--- config.mk ---
export PLATFORM = ihp-sg13g2
export DESIGN_NAME = hamming_secded_dec_pipe
export DESIGN_NICKNAME = d
export VERILOG_FILES = /design/src/rtl/seu_hamming_pkg.sv /design/src/rtl/hamming_secded_enc.sv /design/src/rtl/hamming_secded_dec_pipe.sv
export SDC_FILE = /design/constraint.sdc
export NUM_CORES = 1
export LEC_CHECK = 0
export ABC_AREA = 1
export CAP_MARGIN = 5
export CELL_PAD_IN_SITES_DETAIL_PLACEMENT = 1
export CELL_PAD_IN_SITES_GLOBAL_PLACEMENT = 1
export CORE_MARGIN = 22
export CORE_UTILIZATION = 46
export DETAILED_ROUTE_END_ITERATION = 10
export DONT_BUFFER_PORTS = 1
export GPL_TIMING_DRIVEN = 0
export PLACE_DENSITY = 0.81
export SLEW_MARGIN = 40
export SYNTH_ARGS = -nofsm -noshare
export SYNTH_HDL_FRONTEND = slang
export SYNTH_SLANG_ARGS = --single-unit
--- constraint.sdc ---
create_clock -name clk_i -period 2.9 [get_ports clk_i]
set_input_delay 0.58 -clock clk_i [delete_from_list [all_inputs] [get_ports clk_i]]
set_output_delay 0.58 -clock clk_i [all_outputs]
set_load 0.005 [all_outputs]
--- src/rtl/seu_hamming_pkg.sv ---
// Shared types and elaboration-time helpers for the SEC-DED Hamming encoder/decoder.
package seu_hamming_pkg;

  typedef enum logic [1:0] {
    ERR_NONE = 2'd0,
    ERR_CE   = 2'd1,
    ERR_UE   = 2'd2
  } err_e;

  // Smallest r with 2**r >= dw + r + 1
  function automatic int unsigned num_checkb(input int unsigned dw);
    int unsigned res;
    res = 0;
    for (int unsigned r = 30; r > 0; r--) begin
      if ((32'd1 << r) >= dw + r + 32'd1) res = r;
    end
    return res;
  endfunction

  // Codeword width: data + Hamming check bits + overall parity bit
  function automatic int unsigned cw_width(input int unsigned dw);
    return dw + num_checkb(dw) + 32'd1;
  endfunction

  // Power-of-two positions carry check bits
  function automatic bit is_pow2(input int unsigned pos);
    return (pos != 0) && ((pos & (pos - 32'd1)) == 0);
  endfunction

  // Data bit index carried at a (non power-of-two, >=3) codeword position
  function automatic int unsigned data_idx(input int unsigned pos);
    int unsigned cnt;
    cnt = 0;
    for (int unsigned q = 3; q < pos; q++) begin
      if (!is_pow2(q)) cnt++;
    end
    return cnt;
  endfunction

  // Codeword position carrying data bit idx
  function automatic int unsigned data_pos(input int unsigned idx);
    int unsigned cnt;
    int unsigned res;
    cnt = 0;
    res = 0;
    for (int unsigned q = 3; q < 4096; q++) begin
      if (!is_pow2(q)) begin
        if (cnt == idx && res == 0) res = q;
        cnt++;
      end
    end
    return res;
  endfunction

endpackage

--- src/rtl/hamming_secded_enc.sv ---
// Combinational SEC-DED encoder: places data, regenerates check bits and overall parity.
module hamming_secded_enc
  import seu_hamming_pkg::*;
#(
  parameter int unsigned DATA_WIDTH = 26,
  localparam int unsigned N_CHECKB  = num_checkb(DATA_WIDTH),
  localparam int unsigned CW_WIDTH  = cw_width(DATA_WIDTH)
) (
  input  logic [DATA_WIDTH-1:0] data_i,
  output logic [CW_WIDTH-1:0]   enc_cw_c
);

  logic [CW_WIDTH-1:0] w_placed;
  logic [CW_WIDTH-1:0] w_body;
  logic [N_CHECKB-1:0] w_chk;

  // Scatter data bits onto non power-of-two positions
  for (genvar p = 0; p < CW_WIDTH; p++) begin : g_place
    if (p == 0 || is_pow2(p)) begin : g_hole
      assign w_placed[p] = 1'b0;
    end else begin : g_data
      assign w_placed[p] = data_i[data_idx(p)];
    end
  end

  // Check bit k covers every position with bit k set
  for (genvar k = 0; k < N_CHECKB; k++) begin : g_chk
    logic [CW_WIDTH-1:0] w_mask;
    for (genvar p = 0; p < CW_WIDTH; p++) begin : g_mask
      assign w_mask[p] = 1'((p >> k) & 1);
    end
    assign w_chk[k] = ^(w_placed & w_mask);
  end

  // Drop check bits into their power-of-two slots
  for (genvar p = 0; p < CW_WIDTH; p++) begin : g_body
    if (p == 0) begin : g_par
      assign w_body[p] = 1'b0;
    end else if (is_pow2(p)) begin : g_cb
      assign w_body[p] = w_chk[$clog2(p)];
    end else begin : g_db
      assign w_body[p] = w_placed[p];
    end
  end

  // Overall parity makes the full codeword even
  assign enc_cw_c = {w_body[CW_WIDTH-1:1], ^w_body};

endmodule

--- src/rtl/hamming_secded_dec_pipe.sv ---
// Pipelined SEC-DED decoder with scrub re-encode, saturating error counters and first-error log.
module hamming_secded_dec_pipe
  import seu_hamming_pkg::*;
#(
  parameter int unsigned DATA_WIDTH = 26,
  parameter int unsigned CNT_WIDTH  = 16,
  localparam int unsigned N_CHECKB  = num_checkb(DATA_WIDTH),
  localparam int unsigned CW_WIDTH  = cw_width(DATA_WIDTH)
) (
  input  logic                  clk_i,
  input  logic                  rst_i,
  input  logic                  in_valid_i,
  output logic                  in_ready_o,
  input  logic [CW_WIDTH-1:0]   in_cw_i,
  output logic                  out_valid_o,
  input  logic                  out_ready_i,
  output logic [DATA_WIDTH-1:0] out_data_o,
  output logic                  out_ce_o,
  output logic                  out_ue_o,
  output logic [N_CHECKB-1:0]   out_syndrome_o,
  output logic [CW_WIDTH-1:0]   scrub_cw_o,
  input  logic                  clr_i,
  output logic [CNT_WIDTH-1:0]  ce_cnt_o,
  output logic [CNT_WIDTH-1:0]  ue_cnt_o,
  output logic                  log_valid_o,
  output logic                  log_ue_o,
  output logic [N_CHECKB-1:0]   log_syndrome_o
);

  logic [N_CHECKB-1:0]   w_syn;
  logic                  w_par;
  err_e                  w_err;
  logic [DATA_WIDTH-1:0] w_data;
  logic [CW_WIDTH-1:0]   w_enc;
  logic [CW_WIDTH-1:0]   w_scrub;
  logic                  w_xfer;
  logic [CNT_WIDTH-1:0]  w_ce_base, w_ue_base, w_ce_nxt, w_ue_nxt;
  logic                  w_log_valid_nxt, w_log_ue_nxt;
  logic [N_CHECKB-1:0]   w_log_syn_nxt;

  logic                  r_out_valid;
  logic [DATA_WIDTH-1:0] r_out_data;
  logic                  r_out_ce, r_out_ue;
  logic [N_CHECKB-1:0]   r_out_syn;
  logic [CW_WIDTH-1:0]   r_scrub;
  logic [CNT_WIDTH-1:0]  r_ce_cnt, r_ue_cnt;
  logic                  r_log_valid, r_log_ue;
  logic [N_CHECKB-1:0]   r_log_syn;

  assign in_ready_o = !rst_i && (!r_out_valid || out_ready_i);
  assign w_xfer     = in_valid_i && in_ready_o;

  // Syndrome bit k: parity over every position with bit k set
  for (genvar k = 0; k < N_CHECKB; k++) begin : g_syn
    logic [CW_WIDTH-1:0] w_mask;
    for (genvar p = 0; p < CW_WIDTH; p++) begin : g_mask
      assign w_mask[p] = 1'((p >> k) & 1);
    end
    assign w_syn[k] = ^(in_cw_i & w_mask);
  end

  assign w_par = ^in_cw_i;

  // Classify: odd parity with in-range syndrome is a single error, anything else nonzero is UE
  always_comb begin
    w_err = ERR_NONE;
    if (w_syn != '0 || w_par) begin
      if (w_par && (32'(w_syn) < CW_WIDTH)) w_err = ERR_CE;
      else                                  w_err = ERR_UE;
    end
  end

  // Gather data bits, flipping the one the syndrome points at on a CE
  for (genvar i = 0; i < DATA_WIDTH; i++) begin : g_data
    localparam int unsigned POS = data_pos(i);
    assign w_data[i] = in_cw_i[POS] ^ ((w_err == ERR_CE) && (w_syn == N_CHECKB'(POS)));
  end

  hamming_secded_enc #(.DATA_WIDTH(DATA_WIDTH)) u_enc (
    .data_i   (w_data),
    .enc_cw_c (w_enc)
  );

  // A UE word is written back untouched rather than re-encoding garbage
  assign w_scrub = (w_err == ERR_UE) ? in_cw_i : w_enc;

  // Next counter values: clear first, then a same-cycle event counts with saturation
  always_comb begin
    w_ce_base = clr_i ? '0 : r_ce_cnt;
    w_ue_base = clr_i ? '0 : r_ue_cnt;
    w_ce_nxt  = w_ce_base;
    w_ue_nxt  = w_ue_base;
    if (w_xfer && w_err == ERR_CE && w_ce_base != '1) w_ce_nxt = w_ce_base + CNT_WIDTH'(1);
    if (w_xfer && w_err == ERR_UE && w_ue_base != '1) w_ue_nxt = w_ue_base + CNT_WIDTH'(1);
  end

  // Next log state: clear drops it, first error after reset/clear is captured
  always_comb begin
    w_log_valid_nxt = r_log_valid;
    w_log_ue_nxt    = r_log_ue;
    w_log_syn_nxt   = r_log_syn;
    if (clr_i) begin
      w_log_valid_nxt = 1'b0;
      w_log_ue_nxt    = 1'b0;
      w_log_syn_nxt   = '0;
    end
    if (w_xfer && w_err != ERR_NONE && (!r_log_valid || clr_i)) begin
      w_log_valid_nxt = 1'b1;
      w_log_ue_nxt    = (w_err == ERR_UE);
      w_log_syn_nxt   = w_syn;
    end
  end

  // Output stage: load on accept, hold while stalled
  always_ff @(posedge clk_i) begin
    if (rst_i) begin
      r_out_valid <= 1'b0;
      r_out_data  <= '0;
      r_out_ce    <= 1'b0;
      r_out_ue    <= 1'b0;
      r_out_syn   <= '0;
      r_scrub     <= '0;
    end else if (in_ready_o) begin
      r_out_valid <= in_valid_i;
      if (in_valid_i) begin
        r_out_data <= w_data;
        r_out_ce   <= (w_err == ERR_CE);
        r_out_ue   <= (w_err == ERR_UE);
        r_out_syn  <= w_syn;
        r_scrub    <= w_scrub;
      end
    end
  end

  // Counter and log state
  always_ff @(posedge clk_i) begin
    if (rst_i) begin
      r_ce_cnt    <= '0;
      r_ue_cnt    <= '0;
      r_log_valid <= 1'b0;
      r_log_ue    <= 1'b0;
      r_log_syn   <= '0;
    end else begin
      r_ce_cnt    <= w_ce_nxt;
      r_ue_cnt    <= w_ue_nxt;
      r_log_valid <= w_log_valid_nxt;
      r_log_ue    <= w_log_ue_nxt;
      r_log_syn   <= w_log_syn_nxt;
    end
  end

  assign out_valid_o    = r_out_valid;
  assign out_data_o     = r_out_data;
  assign out_ce_o       = r_out_ce;
  assign out_ue_o       = r_out_ue;
  assign out_syndrome_o = r_out_syn;
  assign scrub_cw_o     = r_scrub;
  assign ce_cnt_o       = r_ce_cnt;
  assign ue_cnt_o       = r_ue_cnt;
  assign log_valid_o    = r_log_valid;
  assign log_ue_o       = r_log_ue;
  assign log_syndrome_o = r_log_syn;

endmodule

# Word-level counts from Yosys, hierarchy flattened
# Cells that the tools add are included.
# word_totals
inputBits	37
output_inout_bits	106
reg_bits	105
wordCells	137
# op_classes
add_sub_neg	2
n_bitwise	26
n_mux	12
reduce_logical	56
n_eq_ne	30
# op_table
cell	count
$reduce_xor 32->1	12
$eq 5x5->1 const B	15
$mux 16	4
$eq 5x4->1 const B	7
$logic_and 1x1->1	34
$add 16x1->16 const B	2
$mux 32	1
$ne 16x16->1 const B	2
$xor 1x1->1	26
$eq 5x3->1 const B	3
$mux 5	2
$eq 5x2->1 const B	1
$reduce_bool 5->1	1
$mux 2	2
$reduce_bool 2->1	2
$logic_not 1->1	3
$logic_or 1x1->1	3
$mux 1	3
$eq 2x1->1 const B	1
$eq 2x2->1 const B	1
$reduce_and 2->1	1

# Logic depth before layout (Yosys ltp)
# Gate-level depths: netlist of run 1.
# logic_depth
ltp_word	10
ltp_mapped	27
ltp_nobuf	25

# Cells and area by module
# Synthesis of run 1 repeated with hierarchy kept, for this count alone.
# unflattened
hier_cells	950
area_unflattened_um2	13230.5
# modules_own_cells
mod	n_inst	cells_each	area_each_um2	seq_area_each_um2
hamming_secded_dec_pipe	1	796	11646.6	5143.8
hamming_secded_enc	1	154	1584.0	0.0

# Worst setup path before layout of run 1
# Ideal clock, no wire load.
# synth_timing
path_kind	input port to flip-flop
start	in in_cw_i[31]
end	reg r_scrub[0] (netlist: scrub_cw_o[0])
path_slack_ps	201
n_path_buf	1
t_arrival_ps	2572
stages	19
setup_ps	126
t_required_ps	2774
path_cell_list	buf_8 -> xnor2_1 -> xnor2_1 -> xnor2_1 -> nand2_2 -> nand2_2 -> nand2_2 -> nor2_2 -> nand2_1 -> xnor2_1 -> xnor2_1 -> xnor2_1 -> nand2_1 -> nand3_1 -> nand2_2 -> xnor2_1 -> nand2_1 -> nand3_1 -> a21oi_1
# synth_via
elab_chain_cells	10
word_cells_on_any_way	97
cone_classes	28 x eq/ne; 3 x mux; 26 x bitwise; 40 x reduce/logical
# synth_lines
item	line_no	text
from (decl)	hamming_secded_dec_pipe.sv:14	input logic [CW_WIDTH-1:0] in_cw_i,
$reduce_xor 32->1	hamming_secded_dec_pipe.sv:59	assign w_syn[k] = ^(in_cw_i & w_mask);
$reduce_bool 5->1	hamming_secded_dec_pipe.sv:67	if (w_syn != '0 || w_par) begin
$logic_or 1x1->1	hamming_secded_dec_pipe.sv:67	
$mux 2	hamming_secded_dec_pipe.sv:67	
$eq 2x1->1	hamming_secded_dec_pipe.sv:76	assign w_data[i] = in_cw_i[POS] ^ ((w_err == ERR_CE) && (w_syn == N_CHECKB'(POS)));
$logic_and 1x1->1	hamming_secded_dec_pipe.sv:76	
$xor 1x1->1	hamming_secded_dec_pipe.sv:76	
$reduce_xor 32->1	hamming_secded_enc.sv:32	assign w_chk[k] = ^(w_placed & w_mask);
$reduce_xor 32->1	hamming_secded_enc.sv:47	assign enc_cw_c = {w_body[CW_WIDTH-1:1], ^w_body};
$mux 32 *	hamming_secded_dec_pipe.sv:85	assign w_scrub = (w_err == ERR_UE) ? in_cw_i : w_enc;
to (signal assigned)	hamming_secded_dec_pipe.sv:130	r_scrub <= w_scrub;
to (decl)	hamming_secded_dec_pipe.sv:45	logic [CW_WIDTH-1:0] r_scrub;
# Every way passes the cells marked *; elsewhere a longest branch is shown, timed or not.
# A chain may end at the register's enable or synchronous reset.

# Worst setup path in the final report of run 1
# layout_timing
start	in in_cw_i[7]
end	reg r_scrub[0] (netlist: scrub_cw_o[0])
# Same word-level chain as after synthesis.

==> impl_metrics.csv, run 1 <==
group,metric,value,unit
critical_path,arrival,3.01,ns
outcome,violations,"fanout limit",
sta,hold_viol_final,0,
die,die_w,204,µm
logic_synthesis,synth_largest_area_cell,"dfrbpq_1",
logic_synthesis,synth_warnings,1,
clocking,cts_hold_buffers,0,
finish,layout.nets,1147,
die,die_area,0.0416,mm²
sta,drv_fanout,1,
detailed_routing,postRouteAntennaNets,0,
sta,worstMarginPinSlew,0.273,ns
critical_path,setup.worst_path.class,"primary input to flop",
finish,seq_area,0.00387,mm²
global_route,grt_overflow,0,
finish,num-fill-cells,1892,
die,die-height,204,µm
logic_synthesis,postSynthCellCount,932,
clocking,cts-buffers-inserted,17,
clocking,cts_tree,"done",
critical_path,critPathLaunchType,"primary input",
placement,dp_hpwl,26000,µm
logic_synthesis,yosysMostFrequentCell,"nand2_1",
logic_synthesis,netlist_area,0.0118,mm²
logic_synthesis,ys.flop_type,"dfrbpq_1",
placement,post-place-cells,1030,
placement,portBuffers,0,
logic_synthesis,synth_area_leaders,"dfrbpq_1 33%, nand2_1 17%, xnor2_1 15%, a21oi_1 5.5%, nand2_2 3.9%",
finish,drive_gt1_share,10.8,%
die,tapCellCount,0,
finish,stdcell_count,1109,
global_route,grt_pass1_vias,6230,
sta,final.min_clock_period,2.84,ns
global_route,track_usage,9.81,%
placement,place.gp.congestion,0.546,
detailed_routing,drt_pass1_iterations,4,
logic_synthesis,synth-simple-area-share,32.0,%
detailed_routing,drc_errors,0,
sta,clock-skew-final,0.00976,ns
logic_synthesis,synth_compound_area_share,8.76,%
run,maxCapViolCount,0,
global_route,grt_pass1_wl,45900,µm
sta,slew_violations,0,
power_and_ir_drop,ir_drop,6.27,mV
finish,area_growth_syn_to_layout,17.0,%
logic_synthesis,synth.area.mux_share,0,%
die,core_area,0.0254,mm²
sta,maxSlewHeadroom,89.1,%
power_and_ir_drop,p_leak,666,nW
logic_synthesis,postSynthAreaPerCell,12.6,µm²
min_path,hp-class,"flop to flop",
logic_synthesis,seq_area_frac_synth,32.9,%
logic_synthesis,synth_seq_cells,79,
die,start_util,46.4,%
logic_synthesis,synth_comb_area_leader,"simple AND/OR/NAND/NOR gates",
sta,setup_viol,0,
critical_path,cp_max_fo,7,
clocking,clk_pin_slew,0.03,ns
sta,final.period_utilization,97.8,%
detailed_routing,drt_iter0_drc,344,
power_and_ir_drop,power.density,284,mW/mm²
clocking,htreeDepth,4,
sta,fmax,352,MHz
logic_synthesis,synth.distinct_cells,29,
detailed_routing,wl_per_cell,28.5,µm
critical_path,rrSetupSlack,0.97,ns
logic_synthesis,synth.top_cell.area_share,32.9,%
clocking,insertion_delay,0.30,ns
power_and_ir_drop,power,3.92,mW
clocking,clockBufferDepth,2,
finish,multiInputGateArea,0.00704,mm²
die,rows,42,
logic_synthesis,synth_xor_area_share,18.5,%
finish,num_antenna_cells,0,
logic_synthesis,synth.top_cells.by_count,"280 x nand2_1, 123 x xnor2_1, 79 x dfrbpq_1",
die,ios,143,
global_route,grt_max_degree,17,
critical_path,critPathRequiredTime,3.07,ns
global_route,antenna_found_initial,0,
detailed_routing,via_per_inst,5.63,
clocking,cts_root_buffer,"buf_8",
clocking,cts.sinks,79,
outcome,status,"complete, but fails checks",
critical_path,end_kind,"flop",
detailed_routing,vias,6243,
detailed_routing,drt-total-wl,31600,µm
worst max-delay path, stage by stage:
cell and delay (ns):
buf_8 0.07, xnor2_1 0.14, buf_1 0.15, xnor2_1 0.15, nand2_1 0.07, nand2_1 0.07, xnor2_1 0.15, nand2_2 0.17
nor2_2 0.17, nand2_2 0.07, xnor2_1 0.14, xnor2_1 0.24, buf_1 0.14, xnor2_1 0.08, nand2_1 0.06, nand2_2 0.07
nand2_1 0.05, nand2_2 0.07, xnor2_1 0.10, nand2_1 0.04, nand3_1 0.12, a21oi_2 0.09
path summary, 6_finish.rpt:
check / startpoint / endpoint / cells past startpoint
max: in_cw_i[7] / scrub_cw_o[0] / 22
min: log_syndrome_o[3] / log_syndrome_o[3] / 2
max reg2reg: out_valid_o / ue_cnt_o[14] / 15
min reg2reg: log_syndrome_o[3] / log_syndrome_o[3] / 2
cells by family (layout without fill, tap and decap cells):
family,Yosys count,count (layout)
AOI/OAI and AO/OA,112,112
xor gates and xnor gates,150,150
buffers and inverters,124,223
DFF,79,79
other,1,79
and+or+nand+nor,466,466
final cells by class:
cell class	instances	share of cell area, %
plain buffers	64	4.32
clock buffers	17	5.44
clock inverters	1	0.0395
inverters	60	2.50
multi-input cells	728	51.1
flip-flops and latches	79	28.1
tie cells	79	4.16
repair buffers	81	4.40
sequential cells by signal (all words and copies together), names as in the netlist:
signal and flops:
ce_cnt_o 16, log_syndrome_o 5, log_ue_o 1, log_valid_o 1, out_ce_o 1, out_data_o 4
out_syndrome_o 5, out_ue_o 1, out_valid_o 1, scrub_cw_o 28, ue_cnt_o 16
placed cells by master, fill, tap and decap left out, types with 2 or more instances in the layout:
| master | Yosys | layout |
|---|---|---|
| nor2_1 | 39 | 38 |
| tiehi | 1 | 79 |
| inv_2 | 2 | 4 |
| buf_1 | 45 | 117 |
| nand2_1 | 280 | 269 |
| nand2b_1 | 3 | 3 |
| inv_4 | 1 | 2 |
| dfrbpq_1 | 79 | 79 |
| nor2b_1 | 10 | 9 |
| xor2_1 | 27 | 27 |
| buf_2 | 8 | 15 |
| xnor2_1 | 123 | 123 |
| nor2b_2 | 2 | 3 |
| nand2_2 | 42 | 53 |
| nor3_1 | 29 | 28 |
| a21oi_1 | 72 | 71 |
| buf_4 | 7 | 9 |
| buf_8 | 3 | 4 |
| a22oi_1 | 9 | 9 |
| nor3_2 | 1 | 2 |
| nand4_1 | 2 | 2 |
| buf_16 | 0 | 16 |
| inv_1 | 57 | 55 |
| nand3_1 | 44 | 44 |
| and2_1 | 3 | 3 |
| nor2_2 | 9 | 10 |
| o21ai_1 | 31 | 31 |
routing by layer:
metal	share of wire, %	global-route usage (%)	vias to the layer above	wire, µm
Metal5	0	0	-	0
Metal4	2.7	0.160	0	860
Metal3	40	14.1	105	12500
Metal2	58	26.4	2881	18200
Metal1	-	-	3257	-
what timing repair did:
action	4_1_cts	5_1_grt
setup endpoints to repair	9	12
pin swaps	16	39
resized for setup	4	20
setup buffers	16	46
report_power, final:
group | switching (mW) | total [mW] | internal [mW]
Sequential | 0.0423 | 1.60 | 1.56
Combinational | 0.738 | 1.14 | 0.397
Clock | 0.355 | 1.18 | 0.826
stage by stage:
stage          utilization, %  instance area (µm²)  hold slack (ns)  worst slack [ns]  setup TNS, ns
2_1_floorplan               -                12300            0.287             0.201              0
3_3_place_gp             48.6                12300            0.317            -0.424          -3.53
3_5_place_dp             49.2                12500            0.320            -0.533          -5.12
4_1_cts                  52.7                13400            0.328          -0.00132       -0.00132
5_1_grt                  54.3                13800            0.346            -0.113         -0.390
6_report                 54.3                13800            0.322            0.0624              0
Note: power is estimated with default switching activity, not from simulation.
==> run 2: changes to the inputs <==
--- a/config.mk
+++ b/config.mk
@@ -15,6 +15,7 @@
 export DONT_BUFFER_PORTS = 1
 export GPL_TIMING_DRIVEN = 0
 export PLACE_DENSITY = 0.81
+export REMOVE_ABC_BUFFERS = 1
 export SLEW_MARGIN = 40
 export SYNTH_ARGS = -nofsm -noshare
 export SYNTH_HDL_FRONTEND = slang
==> run 2 against run 1 <==
  * The flow still finishes with violations (fanout limit)
  * Setup slack improved by 0.13 ns
  * Clock power about the same
  * Non-clock buffer count decreased by 100
  * Global-route usage decreased by 0.93 points
  * Worst hold slack improved by 0.014 ns
  * Combinational power decreased by 15%
  * Largest power group unchanged
==> impl_metrics.csv, run 2 (same netlist as run 1, synthesis figures left out) <==
group,metric,value,unit
global_route,grt_overflow,0,
placement,place_area,0.0120,mm²
critical_path,cp.buffers_inverters,2,
critical_path,crit_end,"scrub_cw_o[0]",
critical_path,reg2reg_from,"out_valid_o",
placement,post-place-cells,973,
critical_path,critPathRequiredTime,3.08,ns
sta,worstMarginPinSlew,0.337,ns
die,die-height,204,µm
placement,place.gp.congestion,0.540,
detailed_routing,wl_per_cell,27.3,µm
clocking,clockBufferDepth,2,
sta,slew_violations,0,
global_route,grt_pass1_wl,41400,µm
clocking,cts-buffers-inserted,17,
critical_path,worstSetupPathDepth,22,
sta,clock-skew-final,0.00966,ns
critical_path,cpMostUsedCell,"nand2_1",
finish,utilization,50.7,%
global_route,antenna_found_initial,0,
finish,area_growth_syn_to_layout,9.29,%
sta,drv_fanout,1,
die,start_util,46.4,%
critical_path,arrival,2.88,ns
clocking,insertion_delay,0.31,ns
finish,layout_commonest_cell,"nand2_1",
critical_path,crit_path_start,"in_cw_i[6]",
critical_path,end_kind,"flop",
critical_path,crit_chain,"xnor2_1 -> buf_1 -> xnor2_1 -> nand2_1 -> nand2_1 -> xnor2_1 -> nand2_2 -> nor2_2 -> nand2_1 -> xnor2_1 -> xnor2_1 -> buf_2 -> xnor2_1 -> nand2_1 -> nand2_2 -> nand2_1 -> nand2_2 -> nand2_1 -> nand2_1 -> nand2_1 -> nand3_1 -> a21oi_1",
min_path,hp-class,"flop to flop",
clocking,htreeDepth,4,
global_route,track_usage,8.88,%
clocking,cts_root_buffer,"buf_8",
power_and_ir_drop,ir_drop,7.62,mV
critical_path,cp_max_fo,8,
clocking,cts.sinks,79,
detailed_routing,drt_iter0_drc,267,
detailed_routing,dr_wl_metal3,11700,µm
sta,tns,0,ns
sta,whs,0.337,ns
clocking,cts_hold_buffers,0,
critical_path,critPathLaunchType,"primary input",
sta,maxSlewHeadroom,86.5,%
outcome,status,"complete, but fails checks",
detailed_routing,drt-total-wl,27500,µm
sta,final.min_clock_period,2.71,ns
critical_path,setup.worst_path.class,"primary input to flop",
die,die_w,204,µm
die,die_area,0.0416,mm²
finish,drive_gt1_share,8.72,%
critical_path,worst-r2r-cell-count,16,
run,maxCapViolCount,0,
die,ios,143,
placement,dp_hpwl,22800,µm
sta,fmax,369,MHz
clocking,clk_pin_slew,0.03,ns
finish,stdcell_count,1009,
sta,setup_ws,0.191,ns
power_and_ir_drop,power.density,292,mW/mm²
finish,num-fill-cells,1874,
detailed_routing,vias,5735,
power_and_ir_drop,power,3.76,mW
detailed_routing,wl_metal4,888,µm
sta,hold_viol_final,0,
finish,layout.nets,1047,
global_route,grt_pass1_vias,5926,
finish,final_cell_mix,"277 x nand2_1, 123 x xnor2_1, 79 x dfrbpq_1, 79 x tiehi, 72 x a21oi_1",
finish,multiInputGateArea,0.00699,mm²
detailed_routing,postRouteAntennaNets,0,
detailed_routing,drc_errors,0,
power_and_ir_drop,p_leak,732,nW
placement,dpl_worst_slack,-0.345,ns
detailed_routing,wl_metal2,14900,µm
critical_path,rrSetupSlack,0.93,ns
finish,seq_area,0.00387,mm²
global_route,grt_max_degree,44,
placement,portBuffers,0,
critical_path,cp_slowest_cell,"nor2_2",
sta,grt_setup_unrepaired,"yes",
critical_path,path_delay_family,"simple AND/OR/NAND/NOR gates",
clocking,cts_tree,"done",
die,core_area,0.0254,mm²
critical_path,slowest_delay,0.22,ns
critical_path,r2r_end,"ue_cnt_o[14]",
finish,design_area,0.0129,mm²
detailed_routing,via_per_inst,5.68,
sta,final.period_utilization,93.4,%
sta,setup_viol,0,
finish,largest_reg_flops,28,
die,rows,42,
die,tapCellCount,0,
detailed_routing,drt_pass1_iterations,7,
outcome,violations,"fanout limit",
finish,num_antenna_cells,0,
## run 2: cell types whose count changed in the layout (fill, tap and decap cells not counted), moves of 3 or more
cell     previous run  this run
buf_1             117        39
buf_2              15         6
buf_4               9         0
nand2_1           269       277
nand2_2            53        45
buf_8               4         1
## run 2: layout make-up
cell class	count	share of cell area [%]
clock buffer	17	5.82
clock inverter	1	0.0423
inverter	60	2.64
multi-input combinational	728	54.3
sequential	79	30.1
tie	79	4.46
timing repair buffer	45	2.62
## run 2: how the worst min path moves through the flow
stage	end	slack, ns	cells after the start	from
final	scrub_cw_o[8]	0.34	2	scrub_cw_o[8]
after global routing	ce_cnt_o[9]	0.32	1	rst_i
after CTS	ce_cnt_o[8]	0.32	1	rst_i
after detailed placement	scrub_cw_o[8]	0.34	2	scrub_cw_o[8]
after global placement	log_syndrome_o[3]	0.33	2	log_syndrome_o[3]
after floorplan	log_syndrome_o[2]	0.28	2	log_syndrome_o[2]
## run 2: layer usage
layer   GRT usage [%]  share of wire (%)  up-vias
Metal5              0               0.22        -
Metal4          0.128                3.2        4
Metal3           13.6                 43      111
Metal1              -                  -     3056
Metal2           22.8                 54     2564
## run 2: what timing repair did
item                                    CTS  global route
pin swaps                                 3            18
setup buffers                             4            14
endpoints found under the setup margin    1             9
resized for setup                         0             9
## run 2: tightest hold or removal path, delay by kind of cell, from the launching register on
kind	cells	cell delay (ns)
AND/OR/NAND/NOR	1	0.05
AO/OA/AOI/OAI	1	0.06
flip-flops	1	0.20
## run 2: report_power, final
| part | switching (mW) | internal [mW] |
|---|---|---|
| sequential | 0.0433 | 1.56 |
| combinational | 0.635 | 0.328 |
| clock | 0.366 | 0.826 |
==> run 3: changes to the inputs <==
--- a/config.mk
+++ b/config.mk
@@ -10,11 +10,11 @@
 export CELL_PAD_IN_SITES_DETAIL_PLACEMENT = 1
 export CELL_PAD_IN_SITES_GLOBAL_PLACEMENT = 1
 export CORE_MARGIN = 22
-export CORE_UTILIZATION = 46
+export CORE_UTILIZATION = 40
 export DETAILED_ROUTE_END_ITERATION = 10
 export DONT_BUFFER_PORTS = 1
 export GPL_TIMING_DRIVEN = 0
-export PLACE_DENSITY = 0.81
+export PLACE_DENSITY = 0.72
 export REMOVE_ABC_BUFFERS = 1
 export SLEW_MARGIN = 40
 export SYNTH_ARGS = -nofsm -noshare
==> run 3 against run 2 <==
  * The flow still finishes with violations (fanout limit)
  * Total power about the same
  * Clock skew down 0.0022 ns
  * Largest cell class unchanged
  * Sequential share of layout area grew 0.059 points
  * Die area is 12% higher
  * Non-clock buffer count is 3 lower
  * Setup slack worse by 0.041 ns
  * Count of clock-buffer cells in the layout stayed put
  * Maximum frequency decreased by 1.5%
  * Final area is 0.20% lower
  * Critical endpoint unchanged
  * Core utilization shrank 6.7 points
  * Routed wire length up 1.9%
==> impl_metrics.csv, run 3 (same netlist as run 1, synthesis figures left out) <==
group,metric,value,unit
power_and_ir_drop,p_leak,972,nW
finish,final_cell_mix,"278 x nand2_1, 123 x xnor2_1, 79 x dfrbpq_1, 79 x tiehi, 72 x a21oi_1",
sta,setup_viol,0,
clocking,clk_pin_slew,0.03,ns
clocking,cts.sinks,79,
finish,design_area,0.0128,mm²
global_route,grt_overflow,0,
clocking,cts_root_buffer,"buf_8",
finish,num_antenna_cells,0,
finish,drive_gt1_share,8.55,%
critical_path,end_kind,"flop",
sta,drv_fanout,1,
clocking,clockBufferDepth,2,
min_path,hp-class,"flop to flop",
run,maxCapViolCount,0,
detailed_routing,drt_iter0_drc,209,
critical_path,critPathLaunchType,"primary input",
placement,dpl_worst_slack,-0.362,ns
global_route,track_usage,8.15,%
detailed_routing,drc_errors,0,
global_route,grt_pass1_wl,42300,µm
die,core_area,0.0291,mm²
placement,place.gp.congestion,0.506,
finish,largest_reg_flops,28,
global_route,antenna_found_initial,0,
critical_path,cp_max_fo,5,
critical_path,setup.worst_path.class,"primary input to flop",
detailed_routing,vias,5659,
sta,worstMarginPinSlew,0.271,ns
sta,setup_ws,0.150,ns
sta,clock-skew-final,0.00750,ns
clocking,cts-buffers-inserted,17,
global_route,grt_max_degree,44,
placement,portBuffers,0,
finish,layout.nets,1044,
critical_path,arrival,2.93,ns
clocking,htreeDepth,4,
critical_path,critPathRequiredTime,3.08,ns
sta,final.period_utilization,94.8,%
power_and_ir_drop,ir_drop,15.0,mV
outcome,violations,"fanout limit",
detailed_routing,drt-total-wl,28100,µm
clocking,cts_tree,"done",
die,die-height,216,µm
finish,utilization,44.1,%
finish,stdcell_count,1006,
detailed_routing,wl_per_cell,27.9,µm
die,die_area,0.0465,mm²
sta,maxSlewHeadroom,89.2,%
die,rows,45,
finish,layout_commonest_cell,"nand2_1",
placement,dp_hpwl,23400,µm
detailed_routing,postRouteAntennaNets,0,
detailed_routing,drt_pass1_iterations,4,
detailed_routing,via_per_inst,5.63,
clocking,insertion_delay,0.30,ns
placement,place_area,0.0119,mm²
die,die_w,216,µm
sta,fmax,364,MHz
outcome,status,"complete, but fails checks",
sta,hold_viol_final,0,
sta,final.min_clock_period,2.75,ns
die,ios,143,
placement,post-place-cells,972,
global_route,grt_pass1_vias,6018,
die,start_util,40.4,%
sta,slew_violations,0,
finish,area_growth_syn_to_layout,9.08,%
power_and_ir_drop,power.density,293,mW/mm²
die,tapCellCount,0,
==> run 3: power by group <==
part           internal, mW  switching (mW)  total, mW
clock                 0.826           0.374       1.20
sequential             1.56          0.0424       1.60
combinational         0.321           0.634      0.955
==> run 3: critical path: stages <==
cell     delay (ns)
xnor2_1        0.14
buf_2          0.12
nand2_1        0.04
nand2_1        0.13
nand2_1        0.06
nand2_1        0.09
xnor2_1        0.14
nand2_2        0.16
nor2_2         0.16
nand2_1        0.09
xnor2_1        0.17
xnor2_1        0.20
buf_1          0.12
nand2_1        0.04
nand2_1        0.11
nand2_1        0.08
nand2_2        0.08
nand2_2        0.04
nand2_2        0.07
nand2_1        0.04
nand2_1        0.05
nand2_1        0.04
nand3_1        0.10
a21oi_1        0.08
==> run 3: layout make-up <==
cell class,instances,area (µm²)
Fill cell,2174,16300
Inverter,60,339
Sequential cell,79,3870
Clock buffer,17,749
Tie cell,79,573
Multi-Input combinational cell,728,6990
Timing Repair Buffer,42,312
Clock inverter,1,5.44
==> run 3: path summary, 6_finish.rpt <==
check,from,endpoint,slack [ns],cells past startpoint
setup / recovery,in_cw_i[6],scrub_cw_o[0],0.15,24
hold / removal,log_syndrome_o[3],log_syndrome_o[3],0.33,2
setup reg to reg,out_valid_o,ue_cnt_o[14],0.96,16
hold reg to reg,log_syndrome_o[3],log_syndrome_o[3],0.33,2
==> run 3: per-stage QoR <==
step                      hold WS, ns  power [mW]  setup TNS [ns]
after floorplan                 0.280        2.29               0
after global placement          0.333        2.53           -1.84
after detailed placement        0.335        2.56           -2.43
after CTS                       0.329        3.78               0
after global routing            0.339        3.96         -0.0573
final                           0.333        3.76               0
==> run 3: metal layers <==
layer | part of all wire [%] | routed length, µm | GRT usage, %
Metal5 | 0 | 0 | 0
Metal4 | 2.4 | 685 | 0.117
Metal3 | 45 | 12500 | 13.2
Metal2 | 53 | 14900 | 20.1
==> run 3: repair_timing <==
action / in CTS / in global routing
gates resized for setup: 0 / 8
hold buffers: 0 / 0
setup buffers: 1 / 15
pin swaps: 1 / 13
endpoints found under the setup margin: 1 / 9
